This design was run with a modified .lib file in place of the original IHP SG13G2 PDK's. Gate delays, capacitances and power were changed (see the excerpt below), so these are not the results of the original IHP SG13G2. The PDK's .lef, .gds and wire RC files are unchanged.

$ cat src/rtl/stopwatch_pkg.sv
// Shared types and defaults for the stopwatch button controller.
package stopwatch_pkg;
    typedef enum logic [1:0] {
        IDLE  = 2'd0,
        RUN   = 2'd1,
        PAUSE = 2'd2
    } sw_state_e;

    localparam int DB_CYCLES_DEF = 1_000_000;
endpackage

$ cat src/rtl/stopwatch_btn_ctrl_if.sv
// Button inputs and stopwatch control outputs; slave is the controller side.
interface stopwatch_btn_ctrl_if;
    logic btn_start_raw;
    logic btn_clr_raw;
    logic cnt_en;
    logic clr;
    logic paused;

    modport master (output btn_start_raw, btn_clr_raw, input cnt_en, clr, paused);
    modport slave  (input btn_start_raw, btn_clr_raw, output cnt_en, clr, paused);
endinterface

$ cat src/rtl/btn_debounce.sv
// Two-flop synchronizer, stability-count debouncer and rising-edge press detect.
module btn_debounce
    import stopwatch_pkg::*;
#(
    parameter int DB_CYCLES = DB_CYCLES_DEF
) (
    input  logic clk,
    input  logic arst_n,
    input  logic btn_raw,
    output logic btn_db,
    output logic press
);
    localparam int CW = $clog2(DB_CYCLES);
    localparam logic [CW-1:0] CNT_MAX = CW'(DB_CYCLES - 1);

    logic [1:0]    sync;
    logic [CW-1:0] cnt;
    logic          db_q;

    always_ff @(posedge clk or negedge arst_n) begin
        if (!arst_n) begin
            sync   <= '0;
            cnt    <= '0;
            btn_db <= 1'b0;
            db_q   <= 1'b0;
        end else begin
            sync <= {sync[0], btn_raw};
            db_q <= btn_db;
            // Any sample matching the accepted level restarts the stability window.
            if (sync[1] == btn_db) begin
                cnt <= '0;
            end else if (cnt == CNT_MAX) begin
                btn_db <= sync[1];
                cnt    <= '0;
            end else begin
                cnt <= cnt + 1'b1;
            end
        end
    end

    assign press = btn_db & ~db_q;
endmodule

$ cat src/rtl/stopwatch_btn_ctrl.sv
// Start/stop and clear button controller driving a stopwatch's cnt_en/clr.
module stopwatch_btn_ctrl
    import stopwatch_pkg::*;
#(
    parameter int DB_CYCLES = DB_CYCLES_DEF
) (
    input  logic                  clk,
    input  logic                  arst_n,
    stopwatch_btn_ctrl_if.slave   bus
);
    // Bit 0 is start, bit 1 is clear.
    logic [1:0] press;
    logic [1:0] db_unused;

    btn_debounce #(.DB_CYCLES(DB_CYCLES)) u_db [1:0] (
        .clk     (clk),
        .arst_n  (arst_n),
        .btn_raw ({bus.btn_clr_raw, bus.btn_start_raw}),
        .btn_db  (db_unused),
        .press   (press)
    );

    sw_state_e state, state_nxt;
    logic      cnt_en_nxt, paused_nxt, clr_nxt;

    always_comb begin
        state_nxt = state;
        // Clear takes priority over a simultaneous start press.
        if (press[1]) begin
            state_nxt = IDLE;
        end else if (press[0]) begin
            case (state)
                IDLE:    state_nxt = RUN;
                RUN:     state_nxt = PAUSE;
                PAUSE:   state_nxt = RUN;
                default: state_nxt = IDLE;
            endcase
        end
        cnt_en_nxt = (state_nxt == RUN);
        paused_nxt = (state_nxt == PAUSE);
        clr_nxt    = press[1];
    end

    always_ff @(posedge clk or negedge arst_n) begin
        if (!arst_n) begin
            state      <= IDLE;
            bus.cnt_en <= 1'b0;
            bus.paused <= 1'b0;
            bus.clr    <= 1'b0;
        end else begin
            state      <= state_nxt;
            bus.cnt_en <= cnt_en_nxt;
            bus.paused <= paused_nxt;
            bus.clr    <= clr_nxt;
        end
    end
endmodule

$ cat src/flat_wrapper.sv
// flat-port wrapper written by rule: the top's interface ports become plain ports
module stopwatch_btn_ctrl_flat import stopwatch_pkg::*;
#(
    parameter int DB_CYCLES = DB_CYCLES_DEF
)
  (clk, arst_n, bus_btn_start_raw, bus_btn_clr_raw, bus_cnt_en, bus_clr, bus_paused);
  stopwatch_btn_ctrl_if bus_i ();
  input  logic clk;
  input  logic arst_n;
  input wire logic [$bits(bus_i.btn_start_raw)-1:0] bus_btn_start_raw;
  input wire logic [$bits(bus_i.btn_clr_raw)-1:0] bus_btn_clr_raw;
  output wire logic [$bits(bus_i.cnt_en)-1:0] bus_cnt_en;
  output wire logic [$bits(bus_i.clr)-1:0] bus_clr;
  output wire logic [$bits(bus_i.paused)-1:0] bus_paused;
  assign bus_i.btn_start_raw = bus_btn_start_raw;
  assign bus_i.btn_clr_raw = bus_btn_clr_raw;
  assign bus_cnt_en = bus_i.cnt_en;
  assign bus_clr = bus_i.clr;
  assign bus_paused = bus_i.paused;
  stopwatch_btn_ctrl #(.DB_CYCLES(DB_CYCLES)) u_core (.clk(clk), .arst_n(arst_n), .bus(bus_i));
endmodule
$ cat config.mk
export PLATFORM = ihp-sg13g2
export DESIGN_NAME = stopwatch_btn_ctrl_flat
export DESIGN_NICKNAME = d
export VERILOG_FILES = /design/src/rtl/stopwatch_pkg.sv /design/src/rtl/stopwatch_btn_ctrl_if.sv /design/src/rtl/btn_debounce.sv /design/src/rtl/stopwatch_btn_ctrl.sv /design/src/flat_wrapper.sv
export SDC_FILE = /design/constraint.sdc
export NUM_CORES = 1
export LEC_CHECK = 0
export ABC_CLOCK_PERIOD_IN_PS = 2800
export BUFFER_PORTS_ARGS = -buffer_cell sg13g2_buf_4
export CAP_MARGIN = 20
export CORE_UTILIZATION = 32
export DETAILED_ROUTE_END_ITERATION = 16
export LIB_FILES = /design/modified/sg13g2_stdcell_typ_1p20V_25C.lib
export PLACE_DENSITY = 0.55
export SYNTH_ARGS = -nofsm -noshare
export SYNTH_HDL_FRONTEND = slang
export SYNTH_HIERARCHICAL = 1
export SYNTH_SLANG_ARGS = --single-unit
$ cat constraint.sdc
create_clock -name clk -period 2.8 [get_ports clk]
set_input_delay 0.28 -clock clk [delete_from_list [all_inputs] [get_ports clk]]
set_output_delay 0.28 -clock clk [all_outputs]
set_load 0.03 [all_outputs]
$ cat ihp-sg13g2_excerpts/config.mk
# Excerpt of ihp-sg13g2/config.mk
# The design's config.mk overrides what is set with ?=.
export DONT_USE_CELLS += \
sg13g2_lgcp_1 \
sg13g2_sighold \
sg13g2_slgcp_1 \
sg13g2_dfrbp_2
export IO_PLACER_V ?= Metal2
export IO_PLACER_H ?= Metal3
export CORE_MARGIN ?= 17.5
export PLACE_DENSITY ?= 0.65
export MIN_ROUTING_LAYER    ?= Metal2
export MAX_ROUTING_LAYER    ?= Metal5
$ cat ihp-sg13g2_excerpts/tech.lef
# Excerpt of ihp-sg13g2/lef/sg13g2_tech.lef
LAYER Metal1
  TYPE ROUTING ;
  DIRECTION HORIZONTAL ;
  PITCH 0.42 ;
  WIDTH 0.16 ;
END Metal1
LAYER Metal2
  TYPE ROUTING ;
  DIRECTION VERTICAL ;
  PITCH 0.48 ;
  WIDTH 0.20 ;
END Metal2
LAYER Metal3
  TYPE ROUTING ;
  DIRECTION HORIZONTAL ;
  PITCH 0.42 ;
  WIDTH 0.20 ;
END Metal3
LAYER Metal4
  TYPE ROUTING ;
  DIRECTION VERTICAL ;
  PITCH 0.48 ;
  WIDTH 0.20 ;
END Metal4
LAYER Metal5
  TYPE ROUTING ;
  DIRECTION HORIZONTAL ;
  PITCH 0.42 ;
  WIDTH 0.20 ;
END Metal5
# Excerpt of ihp-sg13g2/lef/sg13g2_stdcell.lef
SITE CoreSite
  CLASS CORE ;
  SIZE 0.48 BY 3.78 ;
END CoreSite
$ cat ihp-sg13g2_excerpts/setRC.tcl
# Excerpt of ihp-sg13g2/setRC.tcl
# Resistance in kohm and capacitance in pF, per um of wire. Final timing uses extracted values instead.
set_layer_rc -layer Metal2 -resistance 2.53519E-03 -capacitance 1.69121E-04
set_layer_rc -layer Metal3 -resistance 1.54329E-03 -capacitance 1.82832E-04
set_layer_rc -layer Metal4 -resistance 6.31424E-04 -capacitance 1.66454E-04
set_layer_rc -layer Metal5 -resistance 6.84051E-04 -capacitance 8.57431E-05
set_wire_rc -signal -resistance 2.07259E-03 -capacitance 1.73072E-04
set_wire_rc -clock -resistance 2.48603E-03 -capacitance 1.44812E-04
$ cat ihp-sg13g2_excerpts/modified/cells.lib
/* Modified .lib (not the original IHP SG13G2 values) */
/* Excerpt of the modified library that the flow read. It holds, for a selection of cell families,
   the type with the most total area after synthesis of the first run. Some cells of the worst setup
   path after layout of the first run are included. Some of that path's arcs have their delay table,
   with only the index points near the path's slews and loads. Of an arc's conditions, only those
   that set its delay on the path are kept. The other tables are samples, cut to their first index
   points. Everything else is left out. */
/* /design/modified/sg13g2_stdcell_typ_1p20V_25C.lib (modified) */
library (sg13g2_stdcell_typ_1p20V_25C) {
  delay_model : table_lookup;
  capacitive_load_unit (1,pf);
  leakage_power_unit : "1pW";
  time_unit : "1ns";
  voltage_unit : "1V";
  input_threshold_pct_fall : 50;
  input_threshold_pct_rise : 50;
  nom_voltage : 1.2;
  output_threshold_pct_fall : 50;
  output_threshold_pct_rise : 50;
  slew_lower_threshold_pct_fall : 20;
  slew_lower_threshold_pct_rise : 20;
  slew_upper_threshold_pct_fall : 80;
  slew_upper_threshold_pct_rise : 80;
  power_lut_template (POWER_7x7ds1) {
    variable_1 : input_transition_time;
    variable_2 : total_output_net_capacitance;
  }
  lu_table_template (TIMING_DELAY_7x7ds1) {
    variable_1 : input_net_transition;
    variable_2 : total_output_net_capacitance;
  }
  power_lut_template (passive_POWER_7x1ds1) {
    variable_1 : input_transition_time;
  }
  cell (sg13g2_a221oi_1) {
    area : 14.5152;
    cell_leakage_power : 164.17;
    pin (Y) {
      direction : "output";
      function : "!((A1*A2)+(B1*B2)+C1)";
      timing () {
        related_pin : "B2";
        timing_sense : negative_unate;
        timing_type : combinational;
        when : "(A1 * !A2 * B1 * !C1)";
        cell_rise (TIMING_DELAY_7x7ds1) {
          index_1 ("0.0186, 0.0966, 0.174");
          index_2 ("0.001, 0.0234");
          values ( \
            "0.0729885, 0.208692", \
            "0.0926616, 0.229561", \
            "0.107093, 0.247752" \
          );
        }
      }
    }
    pin (A1) {
      direction : "input";
      capacitance : 0.00261056;
      rise_capacitance : 0.0025883;
      fall_capacitance : 0.00263283;
    }
    pin (A2) {
      direction : "input";
      capacitance : 0.00264217;
      rise_capacitance : 0.00268467;
      fall_capacitance : 0.00259969;
    }
    pin (B1) {
      direction : "input";
      capacitance : 0.00257359;
      rise_capacitance : 0.00256626;
      fall_capacitance : 0.00258091;
    }
    pin (B2) {
      direction : "input";
      capacitance : 0.00265812;
      rise_capacitance : 0.00271502;
      fall_capacitance : 0.00260123;
    }
    pin (C1) {
      direction : "input";
      capacitance : 0.00251319;
      rise_capacitance : 0.00258137;
      fall_capacitance : 0.00244502;
    }
  }
  cell (sg13g2_and2_1) {
    area : 9.072;
    cell_leakage_power : 166.508;
    pin (X) {
      direction : "output";
      function : "(A*B)";
      timing () {
        related_pin : "A";
        timing_sense : positive_unate;
        timing_type : combinational;
        cell_rise (TIMING_DELAY_7x7ds1) {
          index_1 ("0.0186, 0.0966");
          index_2 ("0.001, 0.0234");
          values ( \
            "0.0749162, 0.152643", \
            "0.111291, 0.190117" \
          );
        }
      }
    }
    pin (A) {
      direction : "input";
      capacitance : 0.00241543;
      rise_capacitance : 0.00241715;
      fall_capacitance : 0.0024137;
    }
    pin (B) {
      direction : "input";
      capacitance : 0.00240931;
      rise_capacitance : 0.00246002;
      fall_capacitance : 0.0023586;
    }
  }
  cell (sg13g2_buf_1) {
    area : 7.2576;
    cell_leakage_power : 82.7377;
    pin (X) {
      direction : "output";
      function : "A";
      timing () {
        related_pin : "A";
        timing_sense : positive_unate;
        timing_type : combinational;
        cell_fall (TIMING_DELAY_7x7ds1) {
          index_1 ("0.174, 0.3294");
          index_2 ("0.001, 0.0234, 0.039");
          values ( \
            "0.102258, 0.15856, 0.192566", \
            "0.128743, 0.188751, 0.222665" \
          );
        }
      }
    }
    pin (A) {
      direction : "input";
      capacitance : 0.00156174;
      rise_capacitance : 0.00158198;
      fall_capacitance : 0.00154149;
    }
  }
  cell (sg13g2_dfrbpq_1) {
    area : 48.9888;
    cell_leakage_power : 423.728;
    pin (Q) {
      direction : "output";
      function : "IQ";
      timing () {
        related_pin : "CLK";
        timing_sense : non_unate;
        timing_type : rising_edge;
        cell_rise (TIMING_DELAY_7x7ds1) {
          index_1 ("0.0186, 0.0966");
          index_2 ("0.001, 0.0234, 0.039");
          values ( \
            "0.110982, 0.157305, 0.188059", \
            "0.137657, 0.184388, 0.215225" \
          );
        }
      }
    }
    pin (CLK) {
      direction : "input";
      capacitance : 0.00210496;
      rise_capacitance : 0.00225671;
      fall_capacitance : 0.00192791;
      internal_power () {
        rise_power (passive_POWER_7x1ds1) {
          index_1 ("0.0186, 0.0966");
          values ( \
            "0.0198842, 0.0191889" \
          );
        }
      }
    }
    pin (D) {
      direction : "input";
      capacitance : 0.00107891;
      rise_capacitance : 0.00107124;
      fall_capacitance : 0.00108659;
    }
    pin (RESET_B) {
      direction : "input";
      capacitance : 0.00386586;
      rise_capacitance : 0.00387341;
      fall_capacitance : 0.00385957;
    }
    ff (IQ,IQN) {
      clear : "RESET_B'";
      clocked_on : "CLK";
      next_state : "D";
    }
  }
  cell (sg13g2_inv_1) {
    area : 5.4432;
    cell_leakage_power : 74.3438;
    pin (Y) {
      direction : "output";
      function : "!(A)";
      timing () {
        related_pin : "A";
        timing_sense : negative_unate;
        timing_type : combinational;
        cell_rise (TIMING_DELAY_7x7ds1) {
          index_1 ("0.0186, 0.0966");
          index_2 ("0.001, 0.0234, 0.039");
          values ( \
            "0.0242663, 0.100178, 0.151202", \
            "0.0470034, 0.150307, 0.203364" \
          );
        }
      }
    }
    pin (A) {
      direction : "input";
      capacitance : 0.00215059;
      rise_capacitance : 0.0021894;
      fall_capacitance : 0.00211178;
    }
  }
  cell (sg13g2_mux2_1) {
    area : 18.144;
    cell_leakage_power : 322.704;
    pin (X) {
      direction : "output";
      function : "(!S*A0)+(S*A1)";
      timing () {
        related_pin : "A0";
        timing_sense : positive_unate;
        timing_type : combinational;
        cell_rise (TIMING_DELAY_7x7ds1) {
          index_1 ("0.0186, 0.0966, 0.174");
          index_2 ("0.001, 0.0234");
          values ( \
            "0.0777625, 0.147273", \
            "0.112718, 0.182556", \
            "0.136505, 0.207222" \
          );
        }
      }
    }
    pin (A0) {
      direction : "input";
      capacitance : 0.002002;
      rise_capacitance : 0.00203257;
      fall_capacitance : 0.00197142;
    }
    pin (A1) {
      direction : "input";
      capacitance : 0.00207692;
      rise_capacitance : 0.00210737;
      fall_capacitance : 0.00204647;
    }
    pin (S) {
      direction : "input";
      capacitance : 0.00363622;
      rise_capacitance : 0.00366954;
      fall_capacitance : 0.0036029;
    }
  }
  cell (sg13g2_nand3_1) {
    area : 9.072;
    cell_leakage_power : 123.802;
    pin (Y) {
      direction : "output";
      function : "!(A*B*C)";
    }
    pin (A) {
      direction : "input";
      capacitance : 0.00204464;
      rise_capacitance : 0.00207018;
      fall_capacitance : 0.0020191;
    }
    pin (B) {
      direction : "input";
      capacitance : 0.00213674;
      rise_capacitance : 0.00221159;
      fall_capacitance : 0.00206189;
    }
    pin (C) {
      direction : "input";
      capacitance : 0.00211521;
      rise_capacitance : 0.00220118;
      fall_capacitance : 0.00202924;
    }
  }
  cell (sg13g2_nand4_1) {
    area : 10.8864;
    pin (Y) {
      direction : "output";
      function : "!(A*B*C*D)";
      timing () {
        related_pin : "B";
        timing_sense : negative_unate;
        timing_type : combinational;
        cell_fall (TIMING_DELAY_7x7ds1) {
          index_1 ("0.0186, 0.0966");
          index_2 ("0.001, 0.0234");
          values ( \
            "0.0868923, 0.304022", \
            "0.118467, 0.343094" \
          );
        }
      }
      timing () {
        related_pin : "C";
        timing_sense : negative_unate;
        timing_type : combinational;
        cell_fall (TIMING_DELAY_7x7ds1) {
          index_1 ("0.0966, 0.174, 0.3294, 0.6408");
          index_2 ("0.001, 0.0234");
          values ( \
            "0.127905, 0.350264", \
            "0.149771, 0.382067", \
            "0.182069, 0.439189", \
            "0.22551, 0.536568" \
          );
        }
      }
    }
    pin (A) {
      direction : "input";
      capacitance : 0.00203843;
      rise_capacitance : 0.00206075;
      fall_capacitance : 0.0020161;
    }
    pin (B) {
      direction : "input";
      capacitance : 0.00213734;
      rise_capacitance : 0.00220596;
      fall_capacitance : 0.00206872;
    }
    pin (C) {
      direction : "input";
      capacitance : 0.00215064;
      rise_capacitance : 0.00222828;
      fall_capacitance : 0.002073;
    }
    pin (D) {
      direction : "input";
      capacitance : 0.00212953;
      rise_capacitance : 0.0022161;
      fall_capacitance : 0.00204297;
    }
  }
  cell (sg13g2_nor2_1) {
    area : 7.2576;
    cell_leakage_power : 81.265;
    pin (Y) {
      direction : "output";
      function : "!(A+B)";
      internal_power () {
        related_pin : "B";
        rise_power (POWER_7x7ds1) {
          index_1 ("0.0186, 0.0966, 0.174");
          index_2 ("0.001, 0.0234, 0.039");
          values ( \
            "0.00304878, 0.00361903, 0.00362245", \
            "0.00293493, 0.00327331, 0.00332179", \
            "0.00314524, 0.00324312, 0.00326911" \
          );
        }
      }
    }
    pin (A) {
      direction : "input";
      capacitance : 0.00209807;
      rise_capacitance : 0.0020784;
      fall_capacitance : 0.00211773;
    }
    pin (B) {
      direction : "input";
      capacitance : 0.00201415;
      rise_capacitance : 0.00206501;
      fall_capacitance : 0.00196328;
    }
  }
  cell (sg13g2_nor3_1) {
    area : 9.072;
    pin (Y) {
      direction : "output";
      function : "!(A+B+C)";
      timing () {
        related_pin : "A";
        timing_sense : negative_unate;
        timing_type : combinational;
        cell_rise (TIMING_DELAY_7x7ds1) {
          index_1 ("0.0186, 0.0966, 0.174");
          index_2 ("0.001, 0.0234");
          values ( \
            "0.055272, 0.198433", \
            "0.0736848, 0.218148", \
            "0.0848671, 0.233772" \
          );
        }
      }
    }
    pin (A) {
      direction : "input";
      capacitance : 0.00207758;
      rise_capacitance : 0.00204939;
      fall_capacitance : 0.00210576;
    }
    pin (B) {
      direction : "input";
      capacitance : 0.00208536;
      rise_capacitance : 0.00207873;
      fall_capacitance : 0.002092;
    }
    pin (C) {
      direction : "input";
      capacitance : 0.00200014;
      rise_capacitance : 0.00205356;
      fall_capacitance : 0.00194672;
    }
  }
  cell (sg13g2_o21ai_1) {
    area : 9.072;
    cell_leakage_power : 121.574;
    pin (Y) {
      direction : "output";
      function : "!((A1+A2)*B1)";
      timing () {
        related_pin : "A1";
        timing_sense : negative_unate;
        timing_type : combinational;
        cell_rise (TIMING_DELAY_7x7ds1) {
          index_1 ("0.0186, 0.0966, 0.174");
          index_2 ("0.001, 0.0234, 0.039");
          values ( \
            "0.0802098, 0.268352, 0.397181", \
            "0.114418, 0.307238, 0.436406", \
            "0.136661, 0.340518, 0.470159" \
          );
        }
      }
    }
    pin (A1) {
      direction : "input";
      capacitance : 0.00279839;
      rise_capacitance : 0.00287527;
      fall_capacitance : 0.0027215;
    }
    pin (A2) {
      direction : "input";
      capacitance : 0.0027727;
      rise_capacitance : 0.00292786;
      fall_capacitance : 0.00261754;
    }
    pin (B1) {
      direction : "input";
      capacitance : 0.00266399;
      rise_capacitance : 0.00273868;
      fall_capacitance : 0.0025893;
    }
  }
  cell (sg13g2_or3_1) {
    area : 12.7008;
    cell_leakage_power : 90.223;
    pin (X) {
      direction : "output";
      function : "(A+B+C)";
      timing () {
        related_pin : "A";
        timing_sense : positive_unate;
        timing_type : combinational;
        cell_rise (TIMING_DELAY_7x7ds1) {
          index_1 ("0.0186, 0.0966, 0.174");
          index_2 ("0.001, 0.0234");
          values ( \
            "0.0632653, 0.129553", \
            "0.103333, 0.170007", \
            "0.130574, 0.198319" \
          );
        }
      }
    }
    pin (A) {
      direction : "input";
      capacitance : 0.00210133;
      rise_capacitance : 0.0021099;
      fall_capacitance : 0.00209276;
    }
    pin (B) {
      direction : "input";
      capacitance : 0.00204738;
      rise_capacitance : 0.00207715;
      fall_capacitance : 0.00201761;
    }
    pin (C) {
      direction : "input";
      capacitance : 0.00194649;
      rise_capacitance : 0.00202451;
      fall_capacitance : 0.00186849;
    }
  }
  cell (sg13g2_xnor2_1) {
    area : 14.5152;
    cell_leakage_power : 227.877;
    pin (Y) {
      direction : "output";
      function : "!(A^B)";
      timing () {
        related_pin : "A";
        timing_sense : non_unate;
        timing_type : combinational;
        cell_rise (TIMING_DELAY_7x7ds1) {
          index_1 ("0.0186, 0.0966");
          index_2 ("0.001, 0.0234, 0.039");
          values ( \
            "0.0478686, 0.164045, 0.243185", \
            "0.0721053, 0.192353, 0.271814" \
          );
        }
      }
      internal_power () {
        related_pin : "B";
        rise_power (POWER_7x7ds1) {
          index_1 ("0.0186, 0.0966, 0.174");
          index_2 ("0.001, 0.0234");
          values ( \
            "0.00922741, 0.00918906", \
            "0.00883627, 0.00901914", \
            "0.00884274, 0.00903531" \
          );
        }
      }
    }
    pin (A) {
      direction : "input";
      capacitance : 0.00505961;
      rise_capacitance : 0.00508948;
      fall_capacitance : 0.00502974;
    }
    pin (B) {
      direction : "input";
      capacitance : 0.00457948;
      rise_capacitance : 0.00459865;
      fall_capacitance : 0.00456031;
    }
  }
}
The following results are with the modified .lib, not the original.
## Use of the excerpt's cells after synthesis of the first run

Instances and area:

| cell | count | area of all instances (µm²) |
|---|---|---|
| dfrbpq_1 | 53 | 2596.4 |
| xnor2_1 | 21 | 304.8 |
| nor2_1 | 28 | 203.2 |
| nand3_1 | 16 | 145.2 |
| a221oi_1 | 8 | 116.1 |
| nand4_1 | 10 | 108.9 |
| o21ai_1 | 11 | 99.8 |
| nor3_1 | 10 | 90.7 |
| inv_1 | 14 | 76.2 |
| and2_1 | 8 | 72.6 |
| buf_1 | 10 | 72.6 |
| mux2_1 | 2 | 36.3 |
| or3_1 | 2 | 25.4 |
| other types (12) | 64 | 729.4 |
| all cells | 257 | 4677.5 |

## Slew, load and delay along the final worst setup path of the first run

Extracted parasitics: loads include the wires, and delays are computed at the effective capacitance, not at the whole load.

| launch | value |
|---|---|
| kind | register to register |
| clock arrival at the launching flip-flop | 0.2104 ns |

Arcs:

| cell | timing arc | edges | wire delay to the input (ns) | input transition (ns) | output load (pF) | cell delay (ns) | arrival at the output (ns) |
|---|---|---|---|---|---|---|---|
| dfrbpq_1 | CLK -> Q | rise -> rise | 0.0000 | 0.0421 | 0.0204 | 0.1590 | 0.3694 |
| nand4_1 | B -> Y | rise -> fall | 0.0003 | 0.0640 | 0.0151 | 0.2446 | 0.6144 |
| buf_1 | A -> X | fall -> fall | 0.0002 | 0.2391 | 0.0144 | 0.1479 | 0.7624 |
| nor3_1 | A -> Y | fall -> rise | 0.0001 | 0.0561 | 0.0212 | 0.1937 | 0.9562 |
| nand4_1 | C -> Y | rise -> fall | 0.0002 | 0.2218 | 0.0042 | 0.1942 | 1.1507 |
| a221oi_1 | B2 -> Y | fall -> rise | 0.0000 | 0.1210 | 0.0022 | 0.1044 | 1.2551 |

| at the end point | value |
|---|---|
| arrival time | 1.2551 ns |
| required time | 2.9197 ns |
| path slack | 1.6645 ns |

The following results are with the modified .lib, not the original.
==> impl_results.md, run 1 <==
* Status: completed
* Synth unique cells at 25
* Core ar. at approximately 14,000 um^2
* Routed Wire Length at 6.279 mm
* Internal at 2.000 mW
* CTS max path bufs at 2
* Final antenna-violating net count at 0
* Die span in x at roughly 160 um
* Synthesized cell area at about 4700 um^2
* CP Max Fanout at 5
* Largest net degree at the start of global routing at 9
* Setup violators final at 0
* HP Class: reg2reg
* Setup slack, reg-to-reg at about 1700 ps
* Post-Layout Cell Count at roughly 280
* TAP cells at 0
* Vias in the first global route at about 1,900
* DIE AREA at between 20,000 and 25,000 um^2
* Root Buffer: buf_4
* Layout net count at 280
* Routed len/inst at approximately 23 um
* Slew Limit Fails at 0
* Final Hold Vio Count at 0
* Io pins at 7
* Worst endpoint required time at 2920 ps
* Beginning of the worst register-to-register path: u_core/u_db[1]/cnt[1]$_DFF_PN0_
* Worst setup startpoint: u_core/u_db[1]/cnt[1]$_DFF_PN0_
* Dpl cells at 265
* Critical hold path startpoint: u_core/u_db[1]/sync[0]$_DFF_PN0_
* Worst setup EP type: flip-flop
* P_leak at 767.1 nW
* DRC Markers at 0
* DRT Pass-1 Iters at 4
* Peak VDD IR at between 3000 and 4000 uV
* Total gr overflow at 0
* Fin crit share at 0.4055
* Fin crit period at roughly 1100 ps
* Yosys reg bits at 53
* Wire length on Metal4 at around 100 um
* Number of max-fanout violations in the final report at 0
* Final Cell Area at 4893 um^2
* Starting Density at 0.3313
* Setup repair after global routing missed its margin: false
* Comb pwr share at 0.012
* Worst rel slew slack at 0.9005
* Initial antenna violation count at 0
* Startpoint type of the worst setup path: flip-flop
* Avg Cell Area, Syn at ~18 um^2
* Port Buffer Count at 6
* Arrival time worst endpoint at between 1000 and 1500 ps
* Post_cts resized at 0
* Post-Syn Nets at between 200 and 300
* Switching share of power at 0.07027
* Commonest non-fill, non-tap cells in the layout: dfrbpq_1 (53), nor2_1 (28), xnor2_1 (21)
* Max frequency at between 0.8 and 0.9 GHz
* Syn Inst Count at 257
* Vias at roughly 1,800
* Seq pwr share at 0.864
* Metal2 WL at 3.382 mm
* Slew at the pin with the worst max-slew slack at between 200 and 250 ps
* First-pass GRT wire length at between 10 and 15 mm
* CTS tree: done
* R2R depth at 5
* Iteration-0 DRC Markers at slightly above 80
* Cell Rows at 31
* Worst skew pair latency at between 200 and 250 ps
* Clock Sinks at between 50 and 60
* HPWL after DPL at roughly 4.6 mm
* Hold Crit Endpoint: u_core/u_db[1]/sync[1]$_DFF_PN0_
* Commonest non-fill, non-tap cell in the layout: dfrbpq_1
* Tot GR Track Use at 0.03910
* Final GP Congestion at 0.4434
* Worst setup path class: reg2reg
* Pwr per Cell Area at roughly 440 nW/um^2
* Seq/Total Area, Yosys at 0.5551
* Reg-to-Reg End: u_core/u_db[1]/cnt[18]$_DFF_PN0_
* DR vias/cell at 6.639
* CTS Hold Bufs at 0
* Metal3 routed wirelength at ~2.8 mm
* Setup bufs post-CTS at 0
* Clock power share at 0.124
* Sw power at 0.1512 mW
* Clock-pin slew on the worst setup and hold paths at ~40 ps
* Share of cells above drive strength 1 at 0.05776
* Ant diodes at 0
* Final TNS setup at 0 ps
* Die Y at about 160 um
* Worst Hold Depth at 0
* Cell Area, Placed at around 4700 um^2
* Clock Skews at just over 5 ps
* Synth warn at 6
* H-tree depth at 3
* Area grow syn2layout at 4.616%
* Cts bufs inserted at 9
* Max_cap viols at 0
==> how the worst max path moves through the flow <==
stage / endpoint / slack (ps) / cells after the start
2_1_floorplan: u_core/u_db[0]/btn_db$_DFFE_PN0P_ / 1810 / 5
3_3_place_gp: u_core/u_db[1]/cnt[18]$_DFF_PN0_ / 1710 / 5
3_5_place_dp: u_core/u_db[1]/cnt[18]$_DFF_PN0_ / 1640 / 5
4_1_cts: u_core/u_db[1]/cnt[18]$_DFF_PN0_ / 1660 / 5
5_1_grt: u_core/u_db[1]/cnt[17]$_DFF_PN0_ / 1520 / 5
6_report: u_core/u_db[1]/cnt[18]$_DFF_PN0_ / 1660 / 5
==> critical path, stage by stage, from the launching register on <==
cell	delay, ps
dfrbpq_1	160
nand4_1	240
buf_1	150
nor3_1	190
nand4_1	190
a221oi_1	100
==> layer usage <==
metal | share of wire | vias to the layer above | track usage
Metal5 | 0 | - | 0
Metal4 | 0.017 | 0 | 0
Metal3 | 0.44 | 33 | 0.06031
Metal2 | 0.54 | 824 | 0.1006
Metal1 | - | 982 | -
==> cell usage after synthesis, drive strengths merged <==
cell	instances	share of area
or3	2	0.0054
nand4	10	0.023
inv	14	0.016
a21oi	5	0.0097
nand3b	7	0.019
buf	12	0.026
and2	8	0.016
nor3	10	0.019
nand2	10	0.016
xor2	6	0.019
and4	4	0.012
mux2	3	0.012
o21ai	11	0.021
nand3	16	0.031
nor2b	3	0.0058
a221oi	8	0.025
xnor2	21	0.065
a21o	2	0.0054
and3	4	0.011
nor2	28	0.043
nand2b	6	0.012
dfrbpq	53	0.56
nor4	14	0.033
==> final cells by class <==
cell class / instances / area (um^2)
fill: 900 / 9224
sequential: 53 / 2596
multi-input combinational: 178 / 1885
timing repair buffer: 20 / 188.7
clock buffer: 9 / 130.6
inverter: 14 / 76.20
clock inverter: 3 / 16.33
==> sequential cells by signal (all words and copies together), names as in the netlist <==
| signal | count |
|---|---|
| u_core/u_db/cnt | 40 |
| u_core/state | 2 |
| u_core/bus.paused | 1 |
| u_core/u_db/sync | 4 |
| u_core/bus.clr | 1 |
| u_core/u_db/db_q | 2 |
| u_core/u_db/btn_db | 2 |
| u_core/bus.cnt_en | 1 |
==> through the flow <==
stage / power [mW] / utilization / worst slack (ps) / hold WS (ps)
after floorplan: 1.892 / - / 1813 / 128.6
after global placement: 1.907 / 0.3362 / 1707 / 130.0
after detailed placement: 1.908 / 0.3362 / 1645 / 129.0
after CTS: 2.164 / 0.3466 / 1656 / 131.6
after global routing: 2.194 / 0.3466 / 1522 / 111.5
final: 2.152 / 0.3466 / 1665 / 136.5
==> kinds of logic (layout without fill, tap and decap cells) <==
| group | after synthesis | count (layout) | share of synthesized area |
|---|---|---|---|
| xor gates and xnor gates | 27 | 27 | 0.08379 |
| and+or+nand+nor | 122 | 122 | 0.2459 |
| AOI/OAI and AO/OA | 26 | 26 | 0.06129 |
| muxes | 3 | 3 | 0.01202 |
| DFF | 53 | 53 | 0.5551 |
| buffers and inverters | 26 | 46 | 0.04189 |
==> power by group through the flow <==
stage	clock network (mW)	registers, mW	logic [mW]
6_report	0.268	1.86	0.0253
5_1_grt	0.308	1.86	0.0298
4_1_cts	0.280	1.86	0.0265
3_5_place_dp	0	1.88	0.0261
3_3_place_gp	0	1.88	0.0267
2_1_floorplan	0	1.88	0.0108
No activity file was read; power rests on OpenSTA's default activity.
==> run 2, diff against run 1 <==
--- a/config.mk
+++ b/config.mk
@@ -5,7 +5,8 @@
 export SDC_FILE = /design/constraint.sdc
 export NUM_CORES = 1
 export LEC_CHECK = 0
-export ABC_CLOCK_PERIOD_IN_PS = 2800
+export ABC_AREA = 1
+export ABC_CLOCK_PERIOD_IN_PS = 1170
 export BUFFER_PORTS_ARGS = -buffer_cell sg13g2_buf_4
 export CAP_MARGIN = 20
 export CORE_UTILIZATION = 32
==> constraint.sdc (replaced) <==
create_clock -name clk -period 1.17 [get_ports clk]
set_input_delay 0.117 -clock clk [delete_from_list [all_inputs] [get_ports clk]]
set_output_delay 0.117 -clock clk [all_outputs]
set_load 0.03 [all_outputs]
The following results are with the modified .lib, not the original.
==> run 2 against run 1 <==
Net effect: power up 140%; non-clock buffer count up 55; critical endpoint is now u_core/u_db[0]/cnt[17]$_DFF_PN0_; routed wire length shrank 1.4%.
==> impl_results.md, run 2 <==
* Root Buffer: buf_4
* Yosys reg bits at 53 (unchanged)
* DRC Markers at 0 (unchanged)
* Total gr overflow at 0 (unchanged)
* Comb pwr share at 0.014 (+0.002)
* Largest family of logic cells by synthesized area: simple AND/OR/NAND/NOR gates
* Syn Inst Count at 247 (-3.9%)
* Arrival time worst endpoint at 1280 ps (+20 ps)
* Core ar. at 13,170 um^2 (-6.7%)
* Post-synth top area cell: dfrbpq_1
* Clock-pin slew on the worst setup and hold paths at 50 ps (about the same)
* Global-route track usage on Metal2 at 0.08991 (-0.01066)
* Metal3 global-route usage at 0.06312 (+0.002802)
* Synth cell count leaders: dfrbpq_1 (53), nor2_1 (50), inv_1 (41)
* Post-route setup slack at 18.56 ps (-1646 ps)
* Worst setup path class: reg2reg
* Most frequent cell after synthesis: dfrbpq_1
* CTS max path bufs at 2 (unchanged)
* Filler cells at 843 (-6.3%)
* Worst endpoint required time at 1290 ps (-1630 ps)
* Sw power at 0.3719 mW (+150%)
* Finished Core Util at 0.3920 (+0.04540)
* P_leak at 660.0 nW (-14%)
* First-pass GRT wire length at 10.04 mm (-7.4%)
* Status: completed
* Synth unique cells at 20 (-20%)
* H-tree depth at 3 (unchanged)
* HP Class: in2async
* Number of max-fanout violations in the final report at 0 (unchanged)
* Initial antenna violation count at 0 (unchanged)
* CTS tree: done
* Final antenna-violating net count at 0 (unchanged)
* Max_cap viols at 0 (unchanged)
* DR vias/cell at 5.395 (-19%)
* Synth warn at 6 (unchanged)
* Setup violators final at 0 (unchanged)
* Fin crit share at 0.9841 (+0.5786)
* Clock Skews at 5.421 ps (+0.2274 ps)
* Die span in x at 151.5 um (-2.8%)
* DIE AREA at 22,950 um^2 (-5.6%)
* Metal4 GRT Util at 0 (unchanged)
* Clock power share at 0.126 (+0.002)
* Compound-Gate Fraction of Synth Area at 0.01254 (-0.04875)
* Largest Register: u_core/u_db/cnt
* Layout net count at 335 (+20%)
* Xor-xnor portion of the synthesized cell area at 0.01337 (-0.07041)
* Iteration-0 DRC Markers at 46 (-45%)
* Ys flop type: dfrbpq_1
* Synthesized cell area at 4342 um^2 (-7.2%)
* Setup repair after global routing missed its margin: true
* Startpoint type of the worst setup path: flip-flop
* Vias in the first global route at 1,841 (-4.2%)
* Pre-CTS setup slack at -9.126 ps (-1654 ps)
* Avg Cell Area, Syn at 17.58 um^2 (-3.4%)
* Post-synthesis simple-gate area fraction at 0.3055 (+0.05955)
* Port Buffer Count at 6 (unchanged)
* Peak VDD IR at 7974 uV (+150%)
* Seq/Total Area, Yosys at 0.5980 (+0.04291)
* Largest register FFs at 40 (unchanged)
* Routed len/inst at 18.64 um (-18%)
* Commonest non-fill, non-tap cell in the layout: buf_1
* Starting Density at 0.3296 (-0.001706)
* Pwr per Cell Area at 999.8 nW/um^2 (+130%)
* Synth top area cells: dfrbpq_1 (60%), nor2_1 (8.4%), nor3_1 (7.5%)
* Max frequency at 0.8685 GHz (-1.4%)
* CP Max Fanout at 4 (-1)
* TAP cells at 0 (unchanged)
* Final Hold Vio Count at 0 (unchanged)
* Commonest non-fill, non-tap cells in the layout: buf_1 (66), dfrbpq_1 (49), nor2_1 (45)
* Share of cells above drive strength 1 at 0.2108 (+0.1531)
* Ant diodes at 0 (unchanged)
* HPWL after DPL at 3.914 mm (-15%)
* Io pins at 7 (unchanged)
* Peak-usage layer in the global routing report: Metal2
* Cts bufs inserted at 9 (unchanged)
* Routed Wire Length at 6.188 mm (-1.4%)
* Clock Sinks at 53 (unchanged)
* Largest net degree at the start of global routing at 9 (unchanged)
* Seq pwr share at 0.860 (-0.004)
* Worst setup EP type: flip-flop
* Area grow syn2layout at 18.93%
* Final TNS setup at 0 ps (unchanged)
* Area share of the largest cell type after synthesis at 0.5980 (+0.04291)
* Slew at the pin with the worst max-slew slack at 230.9 ps (-18.52 ps)
* Fin crit period at 1151 ps (+15.98 ps)
* Worst skew pair latency at 210 ps (about the same)
* Tot GR Track Use at 0.03749 (-0.001612)
* Switching share of power at 0.07203 (+0.001760)
* Worst rel slew slack at 0.9079 (+0.007387)
* Vias at 1,791 (-2.6%)
* Internal at 4.790 mW (+140%)
* DRT Pass-1 Iters at 4 (unchanged)
* Mux share of post-synthesis cell area at 0.008358 (-0.003667)
* Cell Rows at 30 (-3.2%)
* Final GP Congestion at 0.4510 (+1.7%)
* Biggest regs: u_core/u_db/cnt x40, u_core/u_db/sync x4
* Slew Limit Fails at 0 (unchanged)
* Die Y at 151.5 um (-2.8%)
* Post-Syn Nets at 251 (-3.8%)
[run 2: cell types whose count changed after synthesis, moves of 12 or more]
cell,delta
xnor2_1,-17
nor3_1,+26
nor2_1,+22
inv_1,+27
nand3_1,-14
nor4_1,-12
[run 2: worst paths after layout]
path,from,end,slack (ps),depth (start not counted)
setup / recovery,u_core/u_db[0]/cnt[2]$_DFF_PN0_,u_core/u_db[0]/cnt[17]$_DFF_PN0_,20,12
hold / removal,arst_n,u_core/u_db[1]/cnt[11]$_DFF_PN0_,70,1
setup reg to reg,u_core/u_db[0]/cnt[2]$_DFF_PN0_,u_core/u_db[0]/cnt[17]$_DFF_PN0_,20,12
hold reg to reg,u_core/u_db[0]/sync[0]$_DFF_PN0_,u_core/u_db[0]/sync[1]$_DFF_PN0_,140,0
max in group asynchronous,arst_n,u_core/bus.paused$_DFF_PN0_,730,3
min in group clk,u_core/u_db[0]/sync[0]$_DFF_PN0_,u_core/u_db[0]/sync[1]$_DFF_PN0_,140,0
[run 2: power by group through the flow]
stage          Clock (mW)  Sequential, mW  Combinational [mW]
6_report            0.649            4.44              0.0742
5_1_grt             0.742            4.43              0.0858
3_3_place_gp            0            4.49              0.0621
4_1_cts             0.679            4.43              0.0696
3_5_place_dp            0            4.49              0.0617
2_1_floorplan           0            4.49              0.0211
[run 2: cell families after synthesis]
kind of cell | after synthesis
simple gates | 135
xor+xnor | 4
buf+inv | 47
mux | 2
flops | 53
compound gates | 6
[run 2: per-stage QoR]
stage	hold WS, ps	power (mW)	area [um^2]	std cells
final	70.80	5.163	5164	332
after CTS	66.40	5.180	5010	321
after detailed placement	129.8	4.551	4552	270
after global routing	52.21	5.259	5164	332
after floorplan	128.6	4.512	4342	247
after global placement	128.9	4.551	4552	270
[run 2: cell type report]
class                           instances  area (um^2)  area share
Timing Repair Buffer                   75        607.8      0.1177
Sequential cell                        53         2604      0.5042
Clock inverter                          3        16.33    0.003162
Clock buffer                            9        130.6     0.02530
Inverter                               45        268.5     0.05200
Multi-Input combinational cell        147         1537      0.2976
[run 2: what timing repair did]
item	in CTS	in global routing
setup buffers	37	17
endpoints found under the setup margin	3	22
hold endpoints to repair	2	0
hold buffers	2	0
resized for setup	2	21
pin swaps	10	11
[run 2: routing by layer]
metal	vias to the layer above	wire length [um]
Metal5	-	0
Metal4	0	59
Metal3	14	2699
Metal2	775	3429
Metal1	1002	-
[run 2: critical path, stage by stage, from the launching register on]
cell	delay [ps]
dfrbpq_1	130
inv_2	40
nor4_2	130
nand2_2	80
nor4_2	100
nand2_2	80
buf_1	80
nor4_2	80
nand2_2	100
nor3_2	100
nor2b_2	100
nor2_2	20
nor3_2	40
==> run 3, diff against run 2 <==
--- a/config.mk
+++ b/config.mk
@@ -6,13 +6,13 @@
 export NUM_CORES = 1
 export LEC_CHECK = 0
 export ABC_AREA = 1
-export ABC_CLOCK_PERIOD_IN_PS = 1170
+export ABC_CLOCK_PERIOD_IN_PS = 900
 export BUFFER_PORTS_ARGS = -buffer_cell sg13g2_buf_4
 export CAP_MARGIN = 20
 export CORE_UTILIZATION = 32
 export DETAILED_ROUTE_END_ITERATION = 16
 export LIB_FILES = /design/modified/sg13g2_stdcell_typ_1p20V_25C.lib
-export PLACE_DENSITY = 0.55
+export PLACE_DENSITY = 0.57
 export SYNTH_ARGS = -nofsm -noshare
 export SYNTH_HDL_FRONTEND = slang
 export SYNTH_HIERARCHICAL = 1
==> constraint.sdc (replaced) <==
create_clock -name clk -period 0.9 [get_ports clk]
set_input_delay 0.09 -clock clk [delete_from_list [all_inputs] [get_ports clk]]
set_output_delay 0.09 -clock clk [all_outputs]
set_load 0.03 [all_outputs]
The following results are with the modified .lib, not the original.
==> run 3 against run 2 <==
Net effect: the run now ends with negative setup slack unresolved; routed wire length decreased by 3.0%; combinational power increased by 34%; final cell count decreased by 4.5%; sequential power increased by 30%; flip-flop and latch count unchanged; critical path depth decreased by 2; power increased by 30%; count of clock-buffer cells in the layout unchanged; hold slack got worse by 22 ps; critical endpoint is now u_core/u_db[0]/cnt[19]$_DFF_PN0_.
==> impl_results.md, run 3 (same netlist as run 2, synthesis figures left out) <==
* Status: finished, violations left
* Failing checks: negative setup slack
* Setup slack, reg-to-reg at -140 ps (-160 ps)
* Commonest non-fill, non-tap cell in the layout: dfrbpq_1
* Worst setup path class: reg2reg
* Metal2 WL at 3.582 mm (+4.5%)
* Largest register FFs at 40 (unchanged)
* TAP cells at 0 (unchanged)
* Min Hold Slack at 48.75 ps (-22.05 ps)
* Largest Register: u_core/u_db/cnt
* HP Class: in2async
* Beginning of the worst register-to-register path: u_core/u_db[0]/cnt[3]$_DFF_PN0_
* Pwr per Cell Area at 1308 nW/um^2 (+31%)
* CTS max path bufs at 2 (unchanged)
* Clock Skews at 3.438 ps (-1.983 ps)
* HPWL after DPL at 4.331 mm (+11%)
* Metal3 routed wirelength at 2.386 mm (-12%)
* Max_cap viols at 0 (unchanged)
* Tot GR Track Use at 0.03839 (+0.0008967)
* Wire length on Metal4 at 33 um (-44%)
* Slowest-stage cell, CP: dfrbpq_1
* Setup violators final at 14 (+14)
* Starting Density at 0.3296 (unchanged)
* DRT Pass-1 Iters at 4 (unchanged)
* Arrival time worst endpoint at 1160 ps (-120 ps)
* Largest net degree at the start of global routing at 9 (unchanged)
* Layout net count at 320 (-4.5%)
* Fin crit period at 1037 ps (-114.1 ps)
* Reg-to-Reg End: u_core/u_db[0]/cnt[19]$_DFF_PN0_
* Cell Rows at 30 (unchanged)
* Worst endpoint required time at 1020 ps (-270 ps)
* DR vias/cell at 5.426 (+0.58%)
* Pre-CTS setup slack at -152.1 ps (-143.0 ps)
* Cts bufs inserted at 9 (unchanged)
* CP Max Fanout at 3 (-1)
* Filler cells at 831 (-1.4%)
* Fin crit share at 1.153 (+0.1685)
* H-tree depth at 3 (unchanged)
* Root Buffer: buf_4
* First-pass GRT wire length at 10.39 mm (+3.4%)
* Final antenna-violating net count at 0 (unchanged)
* Worst path most repeated cell: nor4_2
* Vias at 1,720 (-4.0%)
* Biggest regs: u_core/u_db/cnt x40, u_core/u_db/sync x4
* Iteration-0 DRC Markers at 49 (+6.5%)
* DIE AREA at 22,950 um^2 (unchanged)
* P_leak at 670.1 nW (+1.5%)
* Core ar. at 13,170 um^2 (unchanged)
* Tot Pwr at 6.699 mW (+30%)
* Worst skew pair latency at 200 ps (about the same)
* Ant diodes at 0 (unchanged)
* R2R depth at 10 (-2)
* Setup repair after global routing missed its margin: true
* Vias in the first global route at 1,824 (-0.92%)
* Worst-path cell chain: inv_1 > nor4_2 > nand2_2 > nor4_2 > nand2_2 > nor4_2 > nand2_2 > nor4_2 > a21oi_1 > nor3_2
* Initial antenna violation count at 0 (unchanged)
* Slowest stage delay, CP at 130 ps (about the same)
* Max frequency at 0.9640 GHz (+11%)
* Die span in x at 151.5 um (unchanged)
* Routed Wire Length at 6.002 mm (-3.0%)
* Area grow syn2layout at 17.93%
* Slew Limit Fails at 0 (unchanged)
* Number of max-fanout violations in the final report at 0 (unchanged)
* Final Hold Vio Count at 0 (unchanged)
* Clock Sinks at 53 (unchanged)
* DRC Markers at 0 (unchanged)
* Worst rel slew slack at 0.9227 (+0.01481)
* Io pins at 7 (unchanged)
* Slew at the pin with the worst max-slew slack at 193.8 ps (-37.14 ps)
* Post-route setup slack at -137.4 ps (-155.9 ps)
* Startpoint type of the worst setup path: flip-flop
* Port Buffer Count at 6 (unchanged)
* CTS tree: done
* Final GP Congestion at 0.4527 (+0.38%)
* Share of cells above drive strength 1 at 0.2713 (+0.06045)
* Worst path buffer plus inverter count at 1 (-1)
* Total gr overflow at 0 (unchanged)
* Top delay family on crit path: simple AND/OR/NAND/NOR gates
* Die Y at 151.5 um (unchanged)
* Routed len/inst at 18.93 um (+1.6%)
* Commonest non-fill, non-tap cells in the layout: dfrbpq_1 (52), buf_1 (44), nor2_1 (43)
* Peak VDD IR at 14,060 uV (+76%)
* Clock-pin slew on the worst setup and hold paths at 40 ps (about the same)
* Worst setup EP type: flip-flop
-- run 3: cell count changes in the layout (fill, tap and decap cells not counted), moves of 3 or more --
cell / previous run / this run
buf_2: 1 / 8
dfrbpq_2: 4 / 1
nor3_1: 32 / 26
inv_1: 41 / 35
dfrbpq_1: 49 / 52
buf_1: 66 / 44
inv_2: 4 / 9
nor3_2: 13 / 19
-- run 3: power breakdown --
group | internal, mW | total (mW) | switching [mW]
clock network | 0.422 | 0.834 | 0.411
registers | 5.76 | 5.77 | 0.00698
logic | 0.0450 | 0.0996 | 0.0546
-- run 3: area by class of cell --
class                      instances  area, um^2  area share
multi-input combinational        147        1580      0.3086
inverter                          45       283.0     0.05528
clock inverter                     3       16.33    0.003189
sequential                        53        2598      0.5074
clock buffer                       9       130.6     0.02551
timing repair buffer              60       511.7     0.09993
-- run 3: metal layers --
| layer | share of wire | track usage | up-vias |
|---|---|---|---|
| Metal1 | - | - | 984 |
| Metal3 | 0.40 | 0.05743 | 8 |
| Metal4 | 0.0055 | 0 | 0 |
| Metal2 | 0.60 | 0.1015 | 728 |
| Metal5 | 0 | 0 | - |
-- run 3: how the worst max path moves through the flow --
stage	start	endpoint	slack, ps	depth (start not counted)
after global placement	u_core/u_db[1]/cnt[1]$_DFF_PN0_	u_core/u_db[1]/cnt[16]$_DFF_PN0_	-120	11
after floorplan	u_core/u_db[0]/cnt[1]$_DFF_PN0_	u_core/u_db[0]/cnt[18]$_DFF_PN0_	-100	10
after detailed placement	u_core/u_db[1]/cnt[3]$_DFF_PN0_	u_core/u_db[1]/cnt[16]$_DFF_PN0_	-150	11
after CTS	u_core/u_db[1]/cnt[2]$_DFF_PN0_	u_core/u_db[1]/cnt[16]$_DFF_PN0_	-150	11
after global routing	u_core/u_db[0]/cnt[1]$_DFF_PN0_	u_core/u_db[0]/cnt[19]$_DFF_PN0_	-260	10
final	u_core/u_db[0]/cnt[3]$_DFF_PN0_	u_core/u_db[0]/cnt[19]$_DFF_PN0_	-140	10
-- run 3: through the flow --
stage / TNS (ps) / area, um^2 / std cells / utilization
2_1_floorplan: -691.3 / 4342 / 247 / -
3_3_place_gp: -1081 / 4770 / 299 / 0.3621
3_5_place_dp: -1453 / 4770 / 299 / 0.3621
4_1_cts: -1861 / 5102 / 323 / 0.3873
5_1_grt: -3089 / 5120 / 317 / 0.3887
6_report: -1378 / 5120 / 317 / 0.3887
-- run 3: timing repair --
action | 4_1_cts | 5_1_grt
gates cloned | 0 | 0
hold buffers | 2 | 0
endpoints found under the hold margin | 2 | 0
pin swaps | 1 | 3
setup endpoints to repair | 14 | 27
resized for setup | 19 | 19
setup buffers | 11 | 3
